`src/rtl/adc_clk_pkg.sv`:
```
// -----------------------------------------------------------------------------
// adc_clk_pkg
// Shared constants for the ADC sample-clock generator and its command decoder.
//   RATE_*        half-period values (in 200 MHz system-clock cycles) for the
//                 supported sample rates; the generator defaults to RATE_20M.
//   rate_code_e   rate selector used by the command decoder.
//   rate_to_half  maps a rate code to the half-period the generator expects.
// -----------------------------------------------------------------------------
package adc_clk_pkg;

    localparam int unsigned RATE_1M  = 100;
    localparam int unsigned RATE_2M  = 50;
    localparam int unsigned RATE_5M  = 20;
    localparam int unsigned RATE_10M = 10;
    localparam int unsigned RATE_20M = 5;
    localparam int unsigned RATE_50M = 2;

    localparam int unsigned HALF_W = 16;

    typedef enum logic [2:0] {
        RC_1M  = 3'd0,
        RC_2M  = 3'd1,
        RC_5M  = 3'd2,
        RC_10M = 3'd3,
        RC_20M = 3'd4,
        RC_50M = 3'd5
    } rate_code_e;

    // Unknown codes fall back to the power-on rate so the decoder can never
    // request the illegal half-period of zero.
    function automatic logic [HALF_W-1:0] rate_to_half(input rate_code_e code);
        logic [HALF_W-1:0] half;
        case (code)
            RC_1M:   half = HALF_W'(RATE_1M);
            RC_2M:   half = HALF_W'(RATE_2M);
            RC_5M:   half = HALF_W'(RATE_5M);
            RC_10M:  half = HALF_W'(RATE_10M);
            RC_20M:  half = HALF_W'(RATE_20M);
            RC_50M:  half = HALF_W'(RATE_50M);
            default: half = HALF_W'(RATE_20M);
        endcase
        return half;
    endfunction

endpackage

```
`src/rtl/adc_clk_gen_mc_if.sv`:
```
// -----------------------------------------------------------------------------
// adc_clk_gen_mc_if
// Configuration bus between the command decoder (master) and the ADC clock
// generator (slave).
//   I_half_period  master->slave  requested half-period in system-clock cycles
//   I_cfg_valid    master->slave  one-cycle strobe qualifying the request
//   I_ch_enable    master->slave  requested per-channel clock enable
//   O_cfg_ack      slave->master  pulse when a pending request becomes active
//   O_cfg_err      slave->master  pulse when a request is rejected (half==0)
//   O_cfg_pending  slave->master  high while a request awaits a period boundary
// -----------------------------------------------------------------------------
interface adc_clk_gen_mc_if #(
    parameter int CNT_W = 16,
    parameter int N_CH  = 2
) ();

    logic [CNT_W-1:0] I_half_period;
    logic             I_cfg_valid;
    logic [N_CH-1:0]  I_ch_enable;
    logic             O_cfg_ack;
    logic             O_cfg_err;
    logic             O_cfg_pending;

    modport master (
        output I_half_period,
        output I_cfg_valid,
        output I_ch_enable,
        input  O_cfg_ack,
        input  O_cfg_err,
        input  O_cfg_pending
    );

    modport slave (
        input  I_half_period,
        input  I_cfg_valid,
        input  I_ch_enable,
        output O_cfg_ack,
        output O_cfg_err,
        output O_cfg_pending
    );

endinterface

```
`src/rtl/adc_dv_delay.sv`:
```
// -----------------------------------------------------------------------------
// adc_dv_delay
// Single-bit delay line of DEPTH registers used to align the data-valid strobe
// with the ADC pipeline latency.
//   I_clk    system clock
//   I_rst_n  asynchronous active-low reset, clears every stage
//   I_d      strobe in
//   O_q      strobe out, DEPTH cycles later
// -----------------------------------------------------------------------------
module adc_dv_delay #(
    parameter int DEPTH = 4
) (
    input  logic I_clk,
    input  logic I_rst_n,
    input  logic I_d,
    output logic O_q
);

    logic [DEPTH-1:0] sr_q;
    logic [DEPTH-1:0] sr_d;

    generate
        if (DEPTH == 1) begin : g_single
            assign sr_d = I_d;
        end else begin : g_chain
            assign sr_d = {sr_q[DEPTH-2:0], I_d};
        end
    endgenerate

    always_ff @(posedge I_clk or negedge I_rst_n) begin
        if (!I_rst_n) begin
            sr_q <= '0;
        end else begin
            sr_q <= sr_d;
        end
    end

    assign O_q = sr_q[DEPTH-1];

endmodule

```
`src/rtl/adc_clk_gen_mc.sv`:
```
// -----------------------------------------------------------------------------
// adc_clk_gen_mc
// Multi-channel ADC sample-clock generator. Divides I_clk by a runtime
// half-period, drives N_CH gated 50%-duty ADC clocks and per-channel
// data-valid strobes delayed to match the ADC pipeline. Rate and enable
// changes are held pending and applied only at a period boundary (end of a
// low phase), so no clock ever emits a shortened phase.
//   I_clk             system clock
//   I_rst_n           asynchronous active-low reset
//   cfg               configuration bus (slave side, see adc_clk_gen_mc_if)
//   O_adc_clk         gated ADC clocks, registered
//   O_adc_data_valid  one-cycle strobe per sample per enabled channel; fires
//                     DV_DELAY+1 cycles after the ADC clock first reads high
// -----------------------------------------------------------------------------
module adc_clk_gen_mc
    import adc_clk_pkg::*;
#(
    parameter int CNT_W    = 16,
    parameter int N_CH     = 2,
    parameter int DEF_HALF = RATE_20M,
    parameter int DV_DELAY = 3
) (
    input  logic              I_clk,
    input  logic              I_rst_n,
    adc_clk_gen_mc_if.slave   cfg,
    output logic [N_CH-1:0]   O_adc_clk,
    output logic [N_CH-1:0]   O_adc_data_valid
);

    // Phase generator and active configuration
    logic [CNT_W-1:0] cnt_q, cnt_d;
    logic             ph_q, ph_d;
    logic [CNT_W-1:0] half_q, half_d;
    logic [N_CH-1:0]  en_q, en_d;

    // Configuration waiting for the next period boundary
    logic             pend_q, pend_d;
    logic [CNT_W-1:0] pend_half_q, pend_half_d;
    logic [N_CH-1:0]  pend_en_q, pend_en_d;

    // Registered outputs
    logic             ack_q, ack_d;
    logic             err_q, err_d;
    logic [N_CH-1:0]  clk_q, clk_d;
    logic             rise_q, rise_d;

    logic [CNT_W-1:0] half_m1;
    logic             at_end;
    logic             boundary;

    // half is never zero (rejected at the config port), so half-1 cannot wrap.
    assign half_m1  = half_q - CNT_W'(1);
    assign at_end   = (cnt_q == half_m1);
    assign boundary = at_end & ~ph_q;

    always_comb begin
        cnt_d       = cnt_q;
        ph_d        = ph_q;
        half_d      = half_q;
        en_d        = en_q;
        pend_d      = pend_q;
        pend_half_d = pend_half_q;
        pend_en_d   = pend_en_q;
        ack_d       = 1'b0;
        err_d       = 1'b0;

        if (boundary && pend_q) begin
            // New rate starts with a full high phase.
            half_d = pend_half_q;
            en_d   = pend_en_q;
            cnt_d  = '0;
            ph_d   = 1'b1;
            ack_d  = 1'b1;
            pend_d = 1'b0;
        end else if (at_end) begin
            cnt_d = '0;
            ph_d  = ~ph_q;
        end else begin
            cnt_d = cnt_q + CNT_W'(1);
        end

        // Evaluated after the boundary transfer: a request arriving on the
        // boundary cycle itself is held for the following boundary, and a
        // later request simply overwrites an earlier one still waiting.
        if (cfg.I_cfg_valid) begin
            if (cfg.I_half_period != '0) begin
                pend_d      = 1'b1;
                pend_half_d = cfg.I_half_period;
                pend_en_d   = cfg.I_ch_enable;
            end else begin
                err_d = 1'b1;
            end
        end

        // Registered copy of the gated phase, so O_adc_clk tracks ph_q exactly.
        clk_d  = {N_CH{ph_d}} & en_d;
        rise_d = ph_d & ~ph_q;
    end

    always_ff @(posedge I_clk or negedge I_rst_n) begin
        if (!I_rst_n) begin
            cnt_q       <= '0;
            ph_q        <= 1'b0;
            half_q      <= CNT_W'(DEF_HALF);
            en_q        <= '1;
            pend_q      <= 1'b0;
            pend_half_q <= '0;
            pend_en_q   <= '0;
            ack_q       <= 1'b0;
            err_q       <= 1'b0;
            clk_q       <= '0;
            rise_q      <= 1'b0;
        end else begin
            cnt_q       <= cnt_d;
            ph_q        <= ph_d;
            half_q      <= half_d;
            en_q        <= en_d;
            pend_q      <= pend_d;
            pend_half_q <= pend_half_d;
            pend_en_q   <= pend_en_d;
            ack_q       <= ack_d;
            err_q       <= err_d;
            clk_q       <= clk_d;
            rise_q      <= rise_d;
        end
    end

    // rise_q is high on the first cycle the clock reads 1; the extra delay
    // stage doubles as the output register. Because each channel uses a plain
    // shift register, overlapping pulses at fast rates never merge or drop,
    // and pulses already in flight finish after the channel is disabled.
    genvar gi;
    generate
        for (gi = 0; gi < N_CH; gi++) begin : g_dv
            adc_dv_delay #(
                .DEPTH (DV_DELAY + 1)
            ) u_dv_delay (
                .I_clk   (I_clk),
                .I_rst_n (I_rst_n),
                .I_d     (rise_q & en_q[gi]),
                .O_q     (O_adc_data_valid[gi])
            );
        end
    endgenerate

    assign O_adc_clk         = clk_q;
    assign cfg.O_cfg_ack     = ack_q;
    assign cfg.O_cfg_err     = err_q;
    assign cfg.O_cfg_pending = pend_q;

endmodule

```
`src/flat_wrapper.sv`:
```
// flat-port wrapper written by rule: the top's interface ports become plain ports
module adc_clk_gen_mc_flat import adc_clk_pkg::*;
#(
    parameter int CNT_W    = 16,
    parameter int N_CH     = 2,
    parameter int DEF_HALF = RATE_20M,
    parameter int DV_DELAY = 3
)
  (I_clk, I_rst_n, O_adc_clk, O_adc_data_valid, cfg_I_half_period, cfg_I_cfg_valid, cfg_I_ch_enable, cfg_O_cfg_ack, cfg_O_cfg_err, cfg_O_cfg_pending);
  adc_clk_gen_mc_if #(.CNT_W(CNT_W), .N_CH(N_CH)) cfg_i ();
  input  logic I_clk;
  input  logic I_rst_n;
  output logic [N_CH-1:0] O_adc_clk;
  output logic [N_CH-1:0] O_adc_data_valid;
  input wire logic [$bits(cfg_i.I_half_period)-1:0] cfg_I_half_period;
  input wire logic [$bits(cfg_i.I_cfg_valid)-1:0] cfg_I_cfg_valid;
  input wire logic [$bits(cfg_i.I_ch_enable)-1:0] cfg_I_ch_enable;
  output wire logic [$bits(cfg_i.O_cfg_ack)-1:0] cfg_O_cfg_ack;
  output wire logic [$bits(cfg_i.O_cfg_err)-1:0] cfg_O_cfg_err;
  output wire logic [$bits(cfg_i.O_cfg_pending)-1:0] cfg_O_cfg_pending;
  assign cfg_i.I_half_period = cfg_I_half_period;
  assign cfg_i.I_cfg_valid = cfg_I_cfg_valid;
  assign cfg_i.I_ch_enable = cfg_I_ch_enable;
  assign cfg_O_cfg_ack = cfg_i.O_cfg_ack;
  assign cfg_O_cfg_err = cfg_i.O_cfg_err;
  assign cfg_O_cfg_pending = cfg_i.O_cfg_pending;
  adc_clk_gen_mc #(.CNT_W(CNT_W), .N_CH(N_CH), .DEF_HALF(DEF_HALF), .DV_DELAY(DV_DELAY)) u_core (.I_clk(I_clk), .I_rst_n(I_rst_n), .cfg(cfg_i), .O_adc_clk(O_adc_clk), .O_adc_data_valid(O_adc_data_valid));
endmodule
```
`config.mk`:
```
export PLATFORM = asap7
export DESIGN_NAME = adc_clk_gen_mc_flat
export DESIGN_NICKNAME = d
export VERILOG_FILES = /design/src/rtl/adc_clk_pkg.sv /design/src/rtl/adc_clk_gen_mc_if.sv /design/src/rtl/adc_dv_delay.sv /design/src/rtl/adc_clk_gen_mc.sv /design/src/flat_wrapper.sv
export SDC_FILE = /design/constraint.sdc
export NUM_CORES = 1
export LEC_CHECK = 0
export ABC_AREA = 1
export BUFFER_PORTS_ARGS = -buffer_cell BUFx3_ASAP7_75t_R
export CORE_MARGIN = 0.75
export CORE_UTILIZATION = 30
export CORNER = BC
export CTS_BUF_LIST = BUFx16f_ASAP7_75t_R
export CTS_CLUSTER_DIAMETER = 5
export DETAILED_ROUTE_END_ITERATION = 8
export PLACE_DENSITY = 0.56
export SLEW_MARGIN = 20
export SYNTH_ARGS = -nofsm -noshare
export SYNTH_HDL_FRONTEND = slang
export SYNTH_SLANG_ARGS = --single-unit
```
`constraint.sdc`:
```
# times in ps, capacitances in fF
create_clock -name I_clk -period 500 [get_ports I_clk]
set_clock_uncertainty 5 [all_clocks]
set_input_delay 125 -clock I_clk [delete_from_list [all_inputs] [get_ports I_clk]]
set_output_delay 125 -clock I_clk [all_outputs]
set_load 5 [all_outputs]
```
* Yosys cells after proc, flatten, opt, wreduce, memory -nomap -nowiden *
Index checks and enable logic that the tools add are counted.

word-level totals
  register bits after elaboration = 67
  bits of input ports = 21
  output and inout port bits = 7

operators by class
  $add $sub $neg = 2
  equality and inequality tests = 1
  multiplexer cells = 11
  bitwise gates (word level) = 6
  reductions and logical operators = 3

operators by type and width
  kind                                                                  number
  16-bit two-way mux                                                    2
  16-bit by 1-bit adder with 16-bit output, second input constant       1
  16-bit == test                                                        1
  16-bit nonzero test                                                   1
  16-bit by 1-bit subtractor with 16-bit output, second input constant  1
  1-bit two-way mux                                                     8
  1-bit AND                                                             4
  2-bit AND                                                             1
  2-bit two-way mux                                                     1
  2-bit AND reduction                                                   1
  1-bit logical AND                                                     1
  1-bit NOT                                                             1

* Logic depth before layout (Yosys ltp) *
Gate-level depths: netlist (run 1).

  word-level depth = 7
  gate-level depth with buffers = 16
  gate-level depth less buffers = 14

* Modules after synthesis *
From an unflattened synthesis (run 1), not the netlist that was laid out.

second synthesis, totals
  cell total of the unflattened synthesis = 468
  area, all modules = 65.479 µm²

modules (own cells, without submodules)
  module          times used  cells an instance  area each (µm²)  sequential area each (µm²)
  adc_clk_gen_mc  1           450                61.775           22.366
  adc_dv_delay    2           9                  1.852            1.516

* Worst setup path after synthesis (run 1) *
OpenSTA, ideal clock, no wires.

  kind = register -> register
  start = register u_core.half_q[1]
  end = register u_core.half_q[10]
  arrival = 292.4 ps
  slack = 187.6 ps
  stages on the path, launching flop included = 13
  period minus slack after synthesis = 312.4 ps
  path through = DFFASRHQNx1 > NAND2x2 > NOR2x2 > NAND2x2 > NOR2x2 > NAND2x1 > XNOR2x2 > NAND3x1 > NOR2x2 > NAND3x2 > BUFx6f > NOR3x1 > NOR2x2

on the way
  word-level cells in the longest chain between the ends = 4

ends and longest elaborated chain
  what                                           line                   source
  from (decl)                                    adc_clk_gen_mc.sv:33   logic [CNT_W-1:0] half_q, half_d;
  from (signal assigned)                         adc_clk_gen_mc.sv:104  half_q <= CNT_W'(DEF_HALF);
  from (signal assigned)                         adc_clk_gen_mc.sv:116  half_q <= half_d;
  16-bit by 1-bit subtractor with 16-bit output  adc_clk_gen_mc.sv:52   assign half_m1 = half_q - CNT_W'(1);
  16-bit == test                                 adc_clk_gen_mc.sv:53   assign at_end = (cnt_q == half_m1);
  1-bit AND                                      adc_clk_gen_mc.sv:54   assign boundary = at_end & ~ph_q;
  1-bit logical AND                              adc_clk_gen_mc.sv:67   if (boundary && pend_q) begin

Every way passes these cells.
A chain may end at the register's enable or synchronous reset.

* Worst setup path in the final report (run 1) *
  start = register u_core.half_q[1]
  end = register u_core.half_q[5]

The elaborated chain is that of the path after synthesis.

==> results of run 1 <==
## cell type report
class	instances	area, um2
repair buffers	29	2.537
well taps	106	3.091
flip-flops and latches	67	25.40
inverters	85	3.835
clock buffers	9	2.887
tie cells	67	2.931
multi-input cells	286	31.58
clock inverters	7	0.4666
fillers	971	133.6
## how the worst max path moves through the flow
| stage | start | endpoint | slack [ps] | depth (start not counted) |
|---|---|---|---|---|
| floorplan | u_core.half_q[1] | u_core.half_q[10] | 188 | 12 |
| global placement | cfg_I_half_period[1] | u_core.pend_half_q[0] | 153 | 6 |
| detailed placement | cfg_I_half_period[1] | u_core.pend_half_q[1] | 153 | 6 |
| CTS | u_core.half_q[1] | u_core.half_q[5] | 155 | 12 |
| global route | u_core.half_q[1] | u_core.half_q[5] | 140 | 13 |
| finish | u_core.half_q[1] | u_core.half_q[5] | 155 | 12 |
## flip-flops by register name, indices dropped and copies added (netlist names), 2 cells and up
register / flops
u_core.pend_en_q: 2
u_core.O_adc_clk: 2
u_core.cnt_q: 16
u_core.g_dv.u_dv_delay.sr_q: 8
u_core.pend_half_q: 16
u_core.half_q: 16
u_core.en_q: 2
## cells in the final DEF, fill, tap and decap left out
cell,netlist,final
AND2x2,8,8
AND3x1,33,33
AND4x1,3,3
AO21x1,21,21
AOI21x1,30,30
AOI22x1,1,1
BUFx16f,0,9
BUFx3,2,29
DFFASRHQNx1,67,67
INVx1,81,82
INVx2,3,6
INVx3,0,2
INVx5,0,1
INVx6,1,1
NAND2x1,47,47
NAND2x2,6,6
NAND3x1,15,15
NAND3x2,1,1
NOR2x1,46,46
NOR2x2,7,7
NOR3x1,20,20
OAI21x1,16,16
OR2x2,2,2
OR3x1,1,1
OR4x1,8,8
OR5x1,1,1
TIEHIx1,1,67
XNOR2x2,5,5
XOR2x2,15,15
## layer usage
metal / part of all wire [%] / track usage (%) / up-vias / routed length, um
M3: 49 / 9.658 / 85 / 469
M5: 2.3 / 1.515 / 0 / 22
M7: 0 / 0 / - / 0
M1: - / - / 1542 / -
M6: 0 / 0 / 0 / 0
M4: 4.5 / 1.710 / 17 / 43
M2: 44 / 11.76 / 2021 / 426
## cells by family after synthesis
family | share of synthesized area [%]
other | 0.07006
flip-flops | 40.68
XOR/XNOR | 5.138
AO/OA/AOI/OAI | 11.77
buffers and inverters | 8.664
AND/OR/NAND/NOR | 33.68
## worst register-to-register path, stage delays in order, from the launching register on
cell and delay, ps:
DFFASRHQNx1 56, NAND2x2 20, NOR2x2 23, NAND2x2 29
NOR2x2 17, NAND2x1 18, XNOR2x2 33, NAND3x1 17
NOR2x2 16, NAND3x2 47, INVx6 27, AOI21x1 22
NOR2x2 8
## power groups by stage
stage                     registers (mW)  logic (mW)  clock network (mW)
final                              0.134      0.0289               0.262
after global routing               0.134      0.0310               0.273
after CTS                          0.134      0.0291               0.265
after detailed placement           0.136      0.0291                   0
after global placement             0.136      0.0289                   0
after floorplan                    0.136      0.0188                   0
## stage by stage
step	std cells	setup slack [ps]	power [mW]	hold slack [ps]	area, um2
finish	656	155.2	0.4251	26.40	72.73
global route	656	139.8	0.4377	27.16	72.73
detailed placement	640	152.7	0.1651	26.12	69.37
global placement	640	153.4	0.1648	25.86	69.37
CTS	656	154.9	0.4282	26.32	72.73
floorplan	521	187.6	0.1546	25.83	65.32
==> results.yml, run 1 <==
run_status:
  outcome: "finished clean"
sta:
  report.final.slew_viol_count: 0
  setup-tns-final_ps: 0
  slew_headroom_pct: 50.25
  fmax_mhz: 2901
  hold_violations: 0
  fin_crit_ps: 344.8
  rsz0062_at_grt: "false"
  setup_viol: 0
  fin_crit_sh_pct: 68.95
  tightest_slew_ps: 159.2
global_routing:
  grt-ovfl-total: 0
  grt_max_degree: 68
  grt_util_all_layers_pct: 5.028
  grt_pass1_vias: 3393
  grt_pass1_wl_um: 1603
synthesis:
  synth_largest_area_cell: "DFFASRHQNx1"
  synth_warnings: 1
  ys_seq_elements: 67
  ys.flop_type: "DFFASRHQNx1"
  synthesis.area_um2: 62.43
  synth_cell_types: 30
  synth-async-reset-ratio_pct: 100.0
  syn_avg_cell_area_um2: 0.1372
  yosysTopAreaCellShare_pct: 40.68
  yosys-top-cells-count: "INVx1, DFFASRHQNx1, NAND2x1"
  yosys.cell_count.top_type: "INVx1"
  yosysSeqAreaShare_pct: 40.68
  syn-instance-count: 455
  synth_area_leaders: "DFFASRHQNx1, NAND2x1, NOR2x1, INVx1, AOI21x1"
route:
  drt_iter0_drc: 61
  remaining_drc_errors: 0
  drt-pass1-iter-count: 2
  viasPerCell: 5.587
  ant_nets: 0
  wire_per_inst_um: 1.465
  vias: 3665
  wl_um: 961
clock_tree:
  htree_num_levels: 3
  cts-root-buf: "BUFx16f"
  cts_setup_buffers: 0
  path_clk_slew_ps: 8
  post_cts_resized: 0
  postCtsHoldBufs: 0
  cts_tree: "built"
  clk_path_buf_depth: 2
  cts_made_buffers: 9
  clock_sinks: 67
  clkLatencyLatePin_ps: 38
worst_setup_path:
  crit_path_end_kind: "flip-flop"
  crit_slowest_cell: "DFFASRHQNx1"
  path_common_cell: "NOR2x2"
  cp_data_arrival_time_ps: 369
  r2r-start: "u_core.half_q[1]"
  cp-start-kind: "flip-flop"
  path_cells: "NAND2x2, NOR2x2, NAND2x2, NOR2x2, NAND2x1, XNOR2x2, NAND3x1, NOR2x2, NAND3x2, INVx6, AOI21x1, NOR2x2"
  critPathRequiredTime_ps: 525
  critPathMaxStageDelay_ps: 56
  path_delay_family: "simple AND/OR/NAND/NOR gates"
  reg2reg_to: "u_core.half_q[5]"
  crit_type: "reg -> reg"
  r2r_slack_ps: 155
  worst-path-buf-inv: 1
  critPathMaxFanout: 17
  rr_worst_depth: 12
min_path:
  hp-start: "u_core.g_dv[1].u_dv_delay.sr_q[2]"
  holdPathStages: 1
  hold_class: "reg -> reg"
  worstHoldEndpoint: "u_core.g_dv[1].u_dv_delay.sr_q[3]"
cells_and_area:
  area_growth_syn_to_layout_pct: 16.49
  layout.nets: 566
  drive_gt1_share_pct: 16.73
  num_antenna_cells: 0
  utilization_pct: 35.25
floorplanning:
  start_util_pct: 30.26
  rows: 53
  io_pins: 28
  die_h_um: 15.93
  die_area_um2: 253.6
  dieWidth_um: 15.93
  core_um2: 206.3
power_and_ir_drop:
  ir_worst_vdd_mv: 2.123
  power.internal_mw: 0.3115
  p_seq_share_pct: 31.5
  p_sw_share_pct: 26.70
  power_leakage_nw: 36.52
  p_per_area_nw_per_um2: 5845
  comb_power_share_pct: 6.8
  p_sw_mw: 0.1135
  clockPowerShare_pct: 61.7
placement:
  dp_hpwl_um: 785.1
  place.gp.congestion: 0.5276
  port_buffers: 27
flow_run:
  max_cap_viol_count: 0
No activity file was read; power rests on OpenSTA's default activity.
==> run 2: changes to the inputs <==
Settings changed: PLACE_DENSITY 0.56 to 0.58.
Clock period 500 ps to 303 ps, I/O delays scaled along.
==> run 2 against run 1 <==
  * Final cell count rose by 4.7%
  * Largest cell class unchanged
  * Global-route usage up 0.23 points
  * Clock power is 65% higher
  * Total power is 65% higher
==> results.yml, run 2 (synthesis gave the netlist of run 1 again) <==
run_status:
  outcome: "finished clean"
worst_setup_path:
  critPathRequiredTime_ps: 321
  rr_worst_depth: 15
  reg2reg_to: "u_core.half_q[8]"
  cp-start-kind: "flip-flop"
  cp_data_arrival_time_ps: 309
  critPathMaxFanout: 4
  crit_type: "reg -> reg"
  r2r-start: "u_core.half_q[4]"
  crit_path_end_kind: "flip-flop"
  r2r_slack_ps: 12
cells_and_area:
  utilization_pct: 37.04
  area_growth_syn_to_layout_pct: 22.40
  final_cell_mix: "INVx1, DFFASRHQNx1, TIEHIx1"
  drive_gt1_share_pct: 22.20
  stdcell_count: 687
  layout.nets: 598
  reg.largest.list: "u_core.cnt_q (16), u_core.half_q (16), u_core.pend_half_q (16)"
  layout_commonest_cell: "INVx1"
  num_antenna_cells: 0
  fill_cells: 1005
route:
  remaining_drc_errors: 0
  ant_nets: 0
  drt_iter0_drc: 47
  drt-pass1-iter-count: 4
  vias: 3842
  viasPerCell: 5.592
  wl_um: 1000
  wire_per_inst_um: 1.456
sta:
  fin_crit_ps: 290.7
  setup_viol: 0
  fmax_mhz: 3439
  slew_headroom_pct: 64.39
  report.final.slew_viol_count: 0
  whs_ps: 24.46
  hold_violations: 0
  fin_crit_sh_pct: 95.96
  rsz0062_at_grt: "false"
  tightest_slew_ps: 113.9
  finalWorstSetupSlack_ps: 12.25
power_and_ir_drop:
  p_per_area_nw_per_um2: 9196
  total_power_mw: 0.7027
  power_leakage_nw: 42.07
  ir_worst_vdd_mv: 3.383
placement:
  port_buffers: 27
  post-place-ws_ps: -4.632
  place.gp.congestion: 0.5606
  dp_cells: 662
  dp_hpwl_um: 808
flow_run:
  max_cap_viol_count: 0
clock_tree:
  cts_tree: "built"
  clk_path_buf_depth: 2
  cts-root-buf: "BUFx16f"
  path_clk_slew_ps: 8
  clock_sinks: 67
  clkLatencyLatePin_ps: 39
  htree_num_levels: 3
  postCtsHoldBufs: 0
  cts_made_buffers: 9
global_routing:
  grt_max_degree: 47
  grt_pass1_vias: 3618
  grt_pass1_wl_um: 1668
  grt-ovfl-total: 0
  grt_util_all_layers_pct: 5.256
min_path:
  worstHoldEndpoint: "u_core.g_dv[0].u_dv_delay.sr_q[3]"
  hold_class: "reg -> reg"
  hp-start: "u_core.g_dv[0].u_dv_delay.sr_q[2]"
  holdPathStages: 1
floorplanning:
  dieWidth_um: 15.93
  rows: 53
  start_util_pct: 30.26
  io_pins: 28
  core_um2: 206.3
  die_h_um: 15.93
  die_area_um2: 253.6
[run 2: power by group]
| group | total, mW | switching (mW) | internal (mW) |
|---|---|---|---|
| clock | 0.433 | 0.156 | 0.277 |
| combinational | 0.0491 | 0.0313 | 0.0178 |
| sequential | 0.221 | 0.00221 | 0.219 |
| total | 0.703 | 0.189 | 0.513 |
[run 2: worst max-delay path, cell delays in order (launching register included)]
cell and delay (ps):
DFFASRHQNx1 42, BUFx3 20, NAND2x2 9, NOR2x1 16, NAND2x2 17, BUFx3 19
OAI21x1 9, AOI21x1 14, NOR2x1 19, NAND3x1 21, NOR2x2 15, NAND3x2 20
BUFx6f 18, BUFx3 13, NOR3x1 8, NOR2x1 10
[run 2: routing by layer]
layer / global-route usage [%] / wire [um] / vias up
M1: - / - / 1601
M2: 11.33 / 414 / 2114
M3: 10.84 / 518 / 105
M4: 1.299 / 39 / 22
M5: 2.157 / 27 / 0
M6: 0 / 0 / 0
M7: 0 / 0 / -
[run 2: how the worst max path moves through the flow]
stage | startpoint | endpoint | slack [ps] | cells past startpoint
2_1_floorplan | u_core.half_q[1] | u_core.half_q[6] | -6 | 12
3_3_place_gp | u_core.half_q[4] | u_core.half_q[0] | -3 | 12
3_5_place_dp | u_core.half_q[4] | u_core.half_q[2] | -5 | 12
4_1_cts | u_core.half_q[3] | u_core.half_q[4] | 5 | 13
5_1_grt | u_core.half_q[4] | u_core.half_q[8] | 2 | 15
6_report | u_core.half_q[4] | u_core.half_q[8] | 12 | 15
[run 2: area by class of cell]
cell class | instances | area, um2 | area share (%)
multi-input cells | 286 | 32.22 | 42.17
flip-flops and latches | 67 | 25.40 | 33.24
repair buffers | 61 | 5.628 | 7.365
inverters | 85 | 3.835 | 5.018
well taps | 106 | 3.091 | 4.045
tie cells | 67 | 2.931 | 3.835
clock buffers | 9 | 2.887 | 3.778
clock inverters | 6 | 0.4228 | 0.5533
[run 2: stage by stage]
stage | TNS (ps) | cell area (um2)
3_3_place_gp | -16.67 | 71.92
4_1_cts | 0 | 75.67
6_report | 0 | 76.41
5_1_grt | 0 | 76.41
3_5_place_dp | -27.84 | 71.92
2_1_floorplan | -49.03 | 65.83
[run 2: timing repair]
action | in CTS | in global routing
resized for setup | 1 | 2
endpoints found under the setup margin | 8 | 15
setup buffers | 4 | 6
pin swaps | 2 | 4
endpoints found under the hold margin | 0 | 0
==> run 3: changes to the inputs <==
Settings changed: CELL_PAD_IN_SITES_DETAIL_PLACEMENT set to 1, CELL_PAD_IN_SITES_GLOBAL_PLACEMENT set to 2, PLACE_DENSITY 0.58 to 0.74.
==> run 3 against run 2 <==
  * Fmax fell by 1.0%
  * Non-clock buffer count fell by 5
  * Count of clock-buffer cells in the layout did not move
  * Critical path depth fell by 1
  * Hold slack improved by 1.7 ps
  * Global-route usage rose by 0.47 points
  * Wire length rose by 9.7%
==> results.yml, run 3 (synthesis gave the netlist of run 1 again) <==
route:
  wl_um: 1097
  vias: 3876
  drt_iter0_drc: 63
  ant_nets: 0
  drt-pass1-iter-count: 2
  remaining_drc_errors: 0
  viasPerCell: 5.683
  wire_per_inst_um: 1.609
worst_setup_path:
  reg2reg_to: "u_core.half_q[12]"
  cp-start-kind: "flip-flop"
  cp_data_arrival_time_ps: 310
  rr_worst_depth: 14
  critPathMaxStageDelay_ps: 49
  crit_slowest_cell: "DFFASRHQNx1"
  critPathLaunch: "u_core.half_q[1]"
  crit_path_end_kind: "flip-flop"
  r2r-start: "u_core.half_q[1]"
  endpoint: "u_core.half_q[12]"
  worst-path-buf-inv: 4
  critPathRequiredTime_ps: 320
  path_cells: "BUFx3, NAND3x1, BUFx3, OAI21x1, NAND2x1, XOR2x2, AND3x1, NAND2x1, NOR2x1, NAND3x2, BUFx6f, INVx6, AOI21x1, NOR2x2"
  worstSetupPathDepth: 14
  path_delay_family: "simple AND/OR/NAND/NOR gates"
  crit_type: "reg -> reg"
  critPathMaxFanout: 16
  r2r_slack_ps: 9
floorplanning:
  start_util_pct: 30.26
  io_pins: 28
  rows: 53
  die_area_um2: 253.6
  core_um2: 206.3
  dieWidth_um: 15.93
  die_h_um: 15.93
power_and_ir_drop:
  comb_power_share_pct: 7.0
  p_sw_share_pct: 26.84
  power_leakage_nw: 41.01
  p_per_area_nw_per_um2: 9273
  total_power_mw: 0.7022
  clockPowerShare_pct: 61.5
  p_seq_share_pct: 31.4
  ir_worst_vdd_mv: 3.519
  p_sw_mw: 0.1885
  power.internal_mw: 0.5137
global_routing:
  m2_usage_pct: 12.35
  grt-ovfl-total: 0
  grt_util_all_layers_pct: 5.728
  grt_max_degree: 49
  top_usage_layer: "M2"
  grt_pass1_wl_um: 1827
  gr-usage-m3_pct: 12.18
  grt_use_m4_pct: 1.568
  grt_pass1_vias: 3941
min_path:
  holdPathStages: 1
  hold_class: "reg -> reg"
cells_and_area:
  reg.largest.list: "u_core.cnt_q (16), u_core.half_q (16), u_core.pend_half_q (16)"
  layout.nets: 593
  num_antenna_cells: 0
  drive_gt1_share_pct: 21.35
  final_cell_mix: "INVx1, DFFASRHQNx1, TIEHIx1"
  layout_commonest_cell: "INVx1"
  area_growth_syn_to_layout_pct: 21.30
clock_tree:
  cts_tree: "built"
  htree_num_levels: 3
  path_clk_slew_ps: 8
  clkLatencyLatePin_ps: 37
  clk_path_buf_depth: 2
  cts-root-buf: "BUFx16f"
  post_cts_resized: 0
  cts_made_buffers: 9
  clock_sinks: 67
placement:
  dp_hpwl_um: 918.4
  place.gp.congestion: 0.5491
  port_buffers: 27
  post-place-ws_ps: 4.296
sta:
  report.final.slew_viol_count: 0
  fmax_mhz: 3404
  tightest_slew_ps: 129.0
  slew_headroom_pct: 59.70
  finalWorstSetupSlack_ps: 9.196
  whs_ps: 26.16
  setup_viol: 0
  hold_violations: 0
  fin_crit_sh_pct: 96.96
  fin_crit_ps: 293.8
run_status:
  outcome: "finished clean"
flow_run:
  max_cap_viol_count: 0
run 3: changes by cell type in the layout (fill, tap and decap cells not counted), sizes merged:
cell	delta
BUF	-5
run 3: repair_timing:
| action | 4_1_cts | 5_1_grt |
|---|---|---|
| setup buffers | 0 | 7 |
| endpoints found under the hold margin | 0 | 0 |
| hold buffers | 0 | 0 |
| setup endpoints to repair | 0 | 16 |
run 3: cell type report:
| class | count | area (um2) |
|---|---|---|
| clock buffer | 9 | 2.887 |
| clock inverter | 6 | 0.4228 |
| fill | 1200 | 130.6 |
| inverter | 85 | 3.835 |
| multi-input combinational | 286 | 32.09 |
| sequential | 67 | 25.40 |
| tap | 106 | 3.091 |
| tie | 67 | 2.931 |
| timing repair buffer | 56 | 5.074 |
run 3: power groups by stage:
stage / clock, mW / combinational, mW / sequential, mW
finish: 0.432 / 0.0493 / 0.221
global route: 0.450 / 0.0528 / 0.221
CTS: 0.437 / 0.0496 / 0.221
detailed placement: 0 / 0.0495 / 0.224
global placement: 0 / 0.0490 / 0.224
floorplan: 0 / 0.0318 / 0.224
run 3: metrics by stage:
step	setup TNS, ps	cells	area, um2	utilization [%]
3_5_place_dp	0	660	71.75	34.77
4_1_cts	0	675	75.06	36.38
6_report	0	682	75.73	36.70
5_1_grt	-17.55	682	75.73	36.70
2_1_floorplan	-49.03	521	65.83	-
3_3_place_gp	0	660	71.75	34.77
run 3: worst min-delay path by stage:
stage | from | to | slack, ps
global route | u_core.g_dv[1].u_dv_delay.sr_q[1] | u_core.g_dv[1].u_dv_delay.sr_q[2] | 27
global placement | u_core.g_dv[1].u_dv_delay.sr_q[2] | u_core.g_dv[1].u_dv_delay.sr_q[3] | 26
CTS | u_core.g_dv[0].u_dv_delay.sr_q[1] | u_core.g_dv[0].u_dv_delay.sr_q[2] | 26
finish | u_core.g_dv[1].u_dv_delay.sr_q[2] | u_core.g_dv[1].u_dv_delay.sr_q[3] | 26
detailed placement | u_core.g_dv[0].u_dv_delay.sr_q[1] | u_core.g_dv[0].u_dv_delay.sr_q[2] | 26
floorplan | u_core.g_dv[0].u_dv_delay.sr_q[0] | u_core.g_dv[0].u_dv_delay.sr_q[1] | 26
run 3: per-layer routing:
| metal | routed length [um] | share of wire [%] | up-vias |
|---|---|---|---|
| M1 | - | - | 1592 |
| M2 | 448 | 41 | 2164 |
| M3 | 583 | 53 | 104 |
| M4 | 41 | 3.7 | 16 |
| M5 | 23 | 2.1 | 0 |
| M6 | 0 | 0 | 0 |
| M7 | 0 | 0 | - |
